**src/rtl/bip_program_loader.sv**
```systemverilog
// Program-memory writer for BIP1: pairs UART bytes (high first) into instructions,
// stores them from address 0 and releases the CPU reset once the HALT word lands.
module bip_program_loader #(
   parameter int NB_INSTRUC = 16,
   parameter int NB_OPCODE  = 5,
   parameter int NB_ADDR    = 11,
   parameter int MEM_DEPTH  = 2048
) (
   input  logic                  i_clk,
   input  logic                  i_rst,
   input  logic [7:0]            i_rx_data,
   input  logic                  i_rx_done,
   output logic                  o_wr_en,
   output logic [NB_ADDR-1:0]    o_wr_addr,
   output logic [NB_INSTRUC-1:0] o_wr_data,
   output logic                  o_cpu_rst_n,
   output logic                  o_loading,
   output logic                  o_done,
   output logic                  o_error
);

   typedef enum logic [2:0] {
      WAIT_HI = 3'd0,
      WAIT_LO = 3'd1,
      WRITE   = 3'd2,
      DONE    = 3'd3,
      ERROR   = 3'd4
   } state_t;

   localparam logic [NB_ADDR-1:0] LAST_ADDR = NB_ADDR'(MEM_DEPTH - 1);

   state_t                  state;
   logic [NB_ADDR-1:0]      counter;
   logic [NB_INSTRUC-9:0]   hi;
   logic                    is_halt;

   assign is_halt = (o_wr_data[NB_INSTRUC-1 -: NB_OPCODE] == '0);

   always_ff @(posedge i_clk) begin
      if (!i_rst) begin
         state       <= WAIT_HI;
         counter     <= '0;
         hi          <= '0;
         o_wr_en     <= 1'b0;
         o_wr_addr   <= '0;
         o_wr_data   <= '0;
         o_cpu_rst_n <= 1'b0;
         o_loading   <= 1'b1;
         o_done      <= 1'b0;
         o_error     <= 1'b0;
      end else begin
         case (state)
            WAIT_HI: begin
               o_wr_en <= 1'b0;
               if (i_rx_done) begin
                  hi    <= i_rx_data;
                  state <= WAIT_LO;
               end
            end
            WAIT_LO: begin
               if (i_rx_done) begin
                  o_wr_data <= {hi, i_rx_data};
                  o_wr_addr <= counter;
                  o_wr_en   <= 1'b1;
                  state     <= WRITE;
               end
            end
            WRITE: begin
               // HALT wins over the full-memory check, so a HALT in the last slot still boots.
               o_wr_en <= 1'b0;
               if (is_halt) begin
                  state       <= DONE;
                  o_loading   <= 1'b0;
                  o_done      <= 1'b1;
                  o_cpu_rst_n <= 1'b1;
               end else if (counter == LAST_ADDR) begin
                  state     <= ERROR;
                  o_loading <= 1'b0;
                  o_error   <= 1'b1;
               end else begin
                  counter <= counter + 1'b1;
                  state   <= WAIT_HI;
               end
            end
            DONE, ERROR: o_wr_en <= 1'b0;
            default: state <= WAIT_HI;
         endcase
      end
   end

endmodule

```
**config.mk**
```make
export PLATFORM = ihp-sg13g2
export DESIGN_NAME = bip_program_loader
export DESIGN_NICKNAME = d
export VERILOG_FILES = /design/src/rtl/bip_program_loader.sv
export SDC_FILE = /design/constraint.sdc
export NUM_CORES = 1
export LEC_CHECK = 0
export BUFFER_PORTS_ARGS = -buffer_cell sg13g2_buf_2
export CORE_MARGIN = 20
export CORE_UTILIZATION = 50
export DETAILED_ROUTE_END_ITERATION = 10
export GPL_TIMING_DRIVEN = 0
export PLACE_DENSITY = 0.74
export SETUP_SLACK_MARGIN = 0.02
export SLEW_MARGIN = 20
export SYNTH_ARGS = -nofsm -noshare
export SYNTH_HDL_FRONTEND = slang
export SYNTH_SLANG_ARGS = --single-unit
export TNS_END_PERCENT = 100
```
**constraint.sdc**
```tcl
create_clock -name i_clk -period 1.3 [get_ports i_clk]
set_input_delay 0.195 -clock i_clk [delete_from_list [all_inputs] [get_ports i_clk]]
set_output_delay 0.195 -clock i_clk [all_outputs]
set_load 0.02 [all_outputs]
```
# After elaboration in Yosys (flattened, before gate mapping)
# Index checks and enable logic that the tools add are counted.
# W data, S select, Z words.
# classes
eq_ne,7
mux,9
n_reduce_logical,14
addsub,1
n_bitwise,3
# ops
op,n
$mux W3,4
$pmux W3 S4,1
$add A11 B1 Y11 const B,1
$eq A11 B11 Y1 const B,1
$reduce_and A2 Y1,5
$reduce_and A3 Y1,3
$eq A3 B2 Y1 const B,2
$logic_not A5 Y1,1
$ne A2 B2 Y1 const B,2
$reduce_bool A2 Y1,2
$reduce_or A4 Y1,1
$eq A3 B1 Y1 const B,1
$eq A3 B3 Y1 const B,1
$logic_not A3 Y1,1
$mux W1,3
$not A1 Y1,3
$pmux W1 S2,1
$reduce_or A2 Y1,1
# totals
register_bits,53
inputBits,11
out_inout_bits,32
wordCells,43

# Depth between registers and ports, before layout
# Gate-level depths: netlist of the first run.
# logic_depth
depth_word,4
mapped_depth,6
ltp_nobuf,4

# Worst setup path before layout of the first run
# OpenSTA, ideal clock, no wires.
# synth_timing
path_type,flip-flop to flip-flop
from,register counter[1]
to,register counter[6]
stages_incl_launch_ff,6
path_slack_ps,226
synth_period_minus_slack_ps,1074
required_time_ps,1178
arrival_ps,952
path_buffers,1
cell_sequence,dfrbpq_1 and4_1 and4_1 buf_8 and4_1 mux2_1
# synth_via
elab_chain_len,3
word_cells_on_any_way,4
cone_classes,1 x add/sub; 1 x eq/ne; 1 x bitwise; 1 x reduce/logical
# synth_rtl
element,line_no,rtl
from (decl),33,logic [NB_ADDR-1:0] counter;
from (signal assigned),81,counter <= counter + 1'b1;
branches (longest 3 deep; another with $add A11 B1 Y11),--,
# Several ways; the timed one is not identified.
# A chain may end at the register's enable or synchronous reset.

# Worst setup path in the final report of the first run
# Ends and elaborated chain as after synthesis.

==> results.txt, run 1 <==
fmax: 862 MHz
Tot Pwr: 0.00311 W
maximum clock path buffer count: 2
final hold vios: 0
reg2reg setup slack: 0.14 ns
die area: 18,400 um2
post-synth top area share: 0.567
H-tree depth: 3
Vias/cell: 5.22
Synth Warn #: 1
CTS root buffer: buf_4
relative slew slack: 0.920
register area share after synthesis: 0.567
crit path kind: reg2reg
Initial Util: 0.531
R2R depth: 5
top post-synthesis cells by area: dfrbpq_1 57%, mux2_1 7.9%, a21oi_1 5.9%
NumNets Final: 382
Tapcells: 0
Yosys cell types: 25
per-cell routed wire length: 22.2 um
Syn Area/Cell: 18.1 um2
setup ws final: 0.140 ns
antenna violations before repair: 0
DR pass1 iterations: 4
row count: 24
crit path max fanout: 7
Setup violations, final: 0
Die H: 136 um
WP data arrival: 1.28 ns
max-cap violations: 0
worst setup path endpoint: counter[6]
core footprint: 8620 um2
Detail Placement HPWL: 6550 um
Clock Pin Slew Worst Setup and Hold Paths: 0.05 ns
cell taking the most area after synthesis: dfrbpq_1
CTS tree: built
Overflow after GRT: 0
GRT Util Overall: 0.0658
fin crit period: 1.16 ns
P_leak: 212 nW
worst slack, placed: 0.0478 ns
Post-CTS Setup Bufs: 0
clock sinks: 53
DRC: 0
die extent in x: 136 um
Syn Inst Count: 253
worst min path class: in2reg
RSZ-0062 raised after global routing: no
gpl congestion: 0.505
required time of the critical path: 1.42 ns
vias in the first global route: 2,016
Crit Reg-Reg Startpoint: counter[1]
Area Growth Syn to Fin: 21.9%
worst-skew pair later-pin latency: 0.23 ns
post-CTS sizing: 0
Worst Clk Skew: 0.00377 ns
maximum vdd drop: 0.00735 V
hold bufs inserted after CTS: 0
count leader, synth: dfrbpq_1
IO Count: 43
Pins Over Slew Limit: 0
status: completed
Yosys reg bits: 53
number of I/O port buffers: 42
crit path launch: counter[1]
pwr dens: 558 nW/um2
R2R Path End: counter[6]
WHS Path Cells: 3
layout cell share with drive strength beyond 1: 0.164
Iteration-0 DRC Markers: 107
worst slew pin tran: 0.200 ns
first-pass GRT wire length: 13,200 um
commonest cells in the netlist: 53 x dfrbpq_1, 32 x nand2_1, 30 x a21oi_1
ANT cells: 0
ANT nets after route: 0
total number of vias: 1,940
total wire length: 8270 um
Inserted Clock Buffers: 9
synthesized area: 4580 um2
ys flop type: dfrbpq_1
largest net degree at the start of global routing: 9
CP startpoint kind: flop
crit share post-route: 0.893
Setup TNS: 0 ns
max-fanout violation count: 0
kind of end point of the critical path: flop
[per-stage QoR]
step	instance area [um2]	hold WS [ns]	util	instances
4_1_cts	5580	0.127	0.647	372
3_5_place_dp	5430	0.290	0.630	360
6_report	5580	0.137	0.647	372
3_3_place_gp	5330	0.286	0.619	347
5_1_grt	5580	0.124	0.647	372
2_1_floorplan	4950	0.273	-	305
[sequential cells by signal, indices dropped and copies added, names as in the netlist]
name,count
o_error,1
o_wr_en,1
state,3
o_wr_data,16
counter,11
o_wr_addr,11
o_loading,1
hi,8
o_done,1
[critical path: stages (launching register included)]
cell and delay [ns]:
dfrbpq_1 0.25, and4_1 0.18, and4_1 0.18, buf_8 0.09
and4_1 0.18, mux2_1 0.17
[power by group]
part           switching, W  internal, W
combinational      0.000136     0.000105
clock              0.000340     0.000262
sequential        0.0000171      0.00225
[placed cells by master, fill, tap and decap left out, types with 6 or more instances in the layout]
master / count
a21oi_1: 30
nor2_1: 10
and2_1: 22
nand2b_1: 24
buf_1: 23
buf_2: 48
and4_1: 6
nand2_1: 32
tiehi: 53
buf_4: 9
inv_1: 10
mux2_1: 20
nand3_1: 7
dfrbpq_1: 53
[layout make-up]
type	instances	area (um2)
flip-flops and latches	53	2600
clock buffers	9	131
clock inverters	3	16.3
inverters	7	38.1
repair buffers	55	479
multi-input cells	175	1790
plain buffers	17	147
tie cells	53	385
fillers	447	3040
[per-layer routing]
layer | wire length [um] | vias to the layer above | track usage
Metal4 | 87 | 0 | 0.00104
Metal2 | 4590 | 841 | 0.170
Metal3 | 3590 | 24 | 0.101
Metal1 | - | 1075 | -
Metal5 | 0 | - | 0
[worst min path at each step]
stage / from / end / slack, ns
global route: i_rx_data[2] / o_wr_data[2] / 0.12
finish: i_rx_data[2] / o_wr_data[2] / 0.14
global placement: o_done / o_done / 0.29
CTS: i_rx_data[2] / o_wr_data[2] / 0.13
detailed placement: o_error / o_error / 0.29
floorplan: hi[0] / o_wr_data[8] / 0.27
[cell families after synthesis]
family | count (synthesis) | synth area share
AOI/OAI and AO/OA | 39 | 0.0813
buffers and inverters | 24 | 0.0404
DFF | 53 | 0.567
muxes | 20 | 0.0793
other | 1 | 0.00159
and+or+nand+nor | 116 | 0.230
Note: power is estimated with default switching activity, not from simulation.
==> run 2, diff against run 1 <==
--- a/config.mk
+++ b/config.mk
@@ -10,7 +10,7 @@
 export CORE_UTILIZATION = 50
 export DETAILED_ROUTE_END_ITERATION = 10
 export GPL_TIMING_DRIVEN = 0
-export PLACE_DENSITY = 0.74
+export PLACE_DENSITY = 0.76
 export SETUP_SLACK_MARGIN = 0.02
 export SLEW_MARGIN = 20
 export SYNTH_ARGS = -nofsm -noshare
==> results.txt, run 2 (synthesis results as in run 1) <==
status: completed
final hold vios: 0
core footprint: 8620 um2
DR pass1 iterations: 4
CTS root buffer: buf_4
required time of the critical path: 1.43 ns
maximum vdd drop: 0.00383 V
hold bufs inserted after CTS: 0
Setup violations, final: 0
vias in the first global route: 2,008
layout cell share with drive strength beyond 1: 0.164
per-cell routed wire length: 22.8 um
Sw Share: 0.160
Clock Pin Slew Worst Setup and Hold Paths: 0.05 ns
pwr dens: 558 nW/um2
Pins Over Slew Limit: 0
total wire length: 8470 um
max reg flops: 16
kind of end point of the critical path: flop
CP startpoint kind: flop
Overflow after GRT: 0
NumNets Final: 382
Initial Util: 0.531
Metal4 WL: 272 um
H-tree depth: 3
worst-skew pair later-pin latency: 0.24 ns
die area: 18,400 um2
Area Growth Syn to Fin: 22.1%
Die H: 136 um
crit path kind: reg2reg
multi-input logic area: 1800 um2
Tapcells: 0
antenna violations before repair: 0
fin crit period: 1.19 ns
IO Count: 43
GRT Util Overall: 0.0674
first-pass GRT wire length: 13,300 um
DRC: 0
# fillers: 461
clock sinks: 53
Combinational Power Share: 0.077
max-cap violations: 0
number of I/O port buffers: 42
Seq pwr share: 0.727
die extent in x: 136 um
maximum clock path buffer count: 2
Iteration-0 DRC Markers: 128
ANT nets after route: 0
Reg area: 2600 um2
Setup TNS: 0 ns
biggest regs: o_wr_data: 16 flops, counter: 11 flops, o_wr_addr: 11 flops
Clock power frac: 0.196
wl on Metal2: 4400 um
top sig layer: Metal5
Metal3 Wirelength: 3750 um
Pint: 0.00262 W
Cell Count Post-Placement: 360
crit path max fanout: 8
fmax: 842 MHz
WP data arrival: 1.31 ns
largest reg by FF count: o_wr_data
Psw: 0.000500 W
Finished Layout Cells: 372
worst min path class: in2reg
Vias/cell: 5.40
largest net degree at the start of global routing: 9
CTS tree: built
Worst Clk Skew: 0.00423 ns
Detail Placement HPWL: 6620 um
row count: 24
relative slew slack: 0.918
ANT cells: 0
max-fanout violation count: 0
most frequent cells in the layout: 53 x dfrbpq_1, 53 x tiehi, 47 x buf_2
crit share post-route: 0.913
Inserted Clock Buffers: 9
P_leak: 210 nW
total number of vias: 2,008
gpl congestion: 0.501
worst slew pin tran: 0.206 ns
RSZ-0062 raised after global routing: yes
==> run 2: cell count changes in the layout (fill, tap and decap cells not counted) <==
| cell | delta |
|---|---|
| buf_1 | +1 |
| nor4_1 | -1 |
| buf_2 | -1 |
| nor4_2 | +1 |
==> run 2: layer usage <==
| metal | track usage | up-vias |
|---|---|---|
| Metal5 | 0 | - |
| Metal4 | 0 | 4 |
| Metal3 | 0.107 | 56 |
| Metal2 | 0.170 | 862 |
| Metal1 | - | 1086 |
==> run 2: what timing repair did <==
| action | in CTS | in global routing |
|---|---|---|
| endpoints found under the setup margin | 0 | 3 |
| setup buffers | 0 | 0 |
| gates resized for setup | 0 | 2 |
==> run 2: path summary, 6_finish.rpt <==
path                            slack, ns         start           end  cells after the start
worst min register to register       0.30       o_error       o_error                      2
worst max register to register       0.11      state[1]    counter[1]                      5
worst max-delay path                 0.11      state[1]    counter[1]                      5
worst min-delay path                 0.13  i_rx_data[4]  o_wr_data[4]                      3
==> run 2: cell type report <==
cell class              instances  share of cell area
inverters                       7             0.00682
clock buffers                   9              0.0234
flip-flops and latches         53               0.465
multi-input cells             175               0.322
tie cells                      53              0.0688
clock inverters                 3             0.00292
plain buffers                  17              0.0263
repair buffers                 55              0.0854
==> run 2: stage by stage <==
step,hold WS (ns),total power (W),utilization,setup slack (ns),cell area (um2)
after floorplan,0.273,0.00245,-,0.226,4950
after global placement,0.283,0.00252,0.619,0.165,5330
after detailed placement,0.288,0.00254,0.630,0.0663,5430
after CTS,0.123,0.00314,0.647,0.0820,5580
after global routing,0.119,0.00322,0.648,0.0141,5590
final,0.134,0.00312,0.648,0.113,5590
==> run 2: critical path: stages, from the launching register on <==
cell	delay, ns
dfrbpq_1	0.21
buf_1	0.11
buf_1	0.16
nand2_1	0.20
nor4_1	0.20
mux2_1	0.20
==> run 2: power by group through the flow <==
stage / Combinational (W) / Sequential, W / Clock (W)
final: 0.000240 / 0.00227 / 0.000610
after global routing: 0.000267 / 0.00227 / 0.000687
after CTS: 0.000240 / 0.00227 / 0.000631
after detailed placement: 0.000239 / 0.00230 / 0
after global placement: 0.000220 / 0.00230 / 0
after floorplan: 0.000147 / 0.00231 / 0
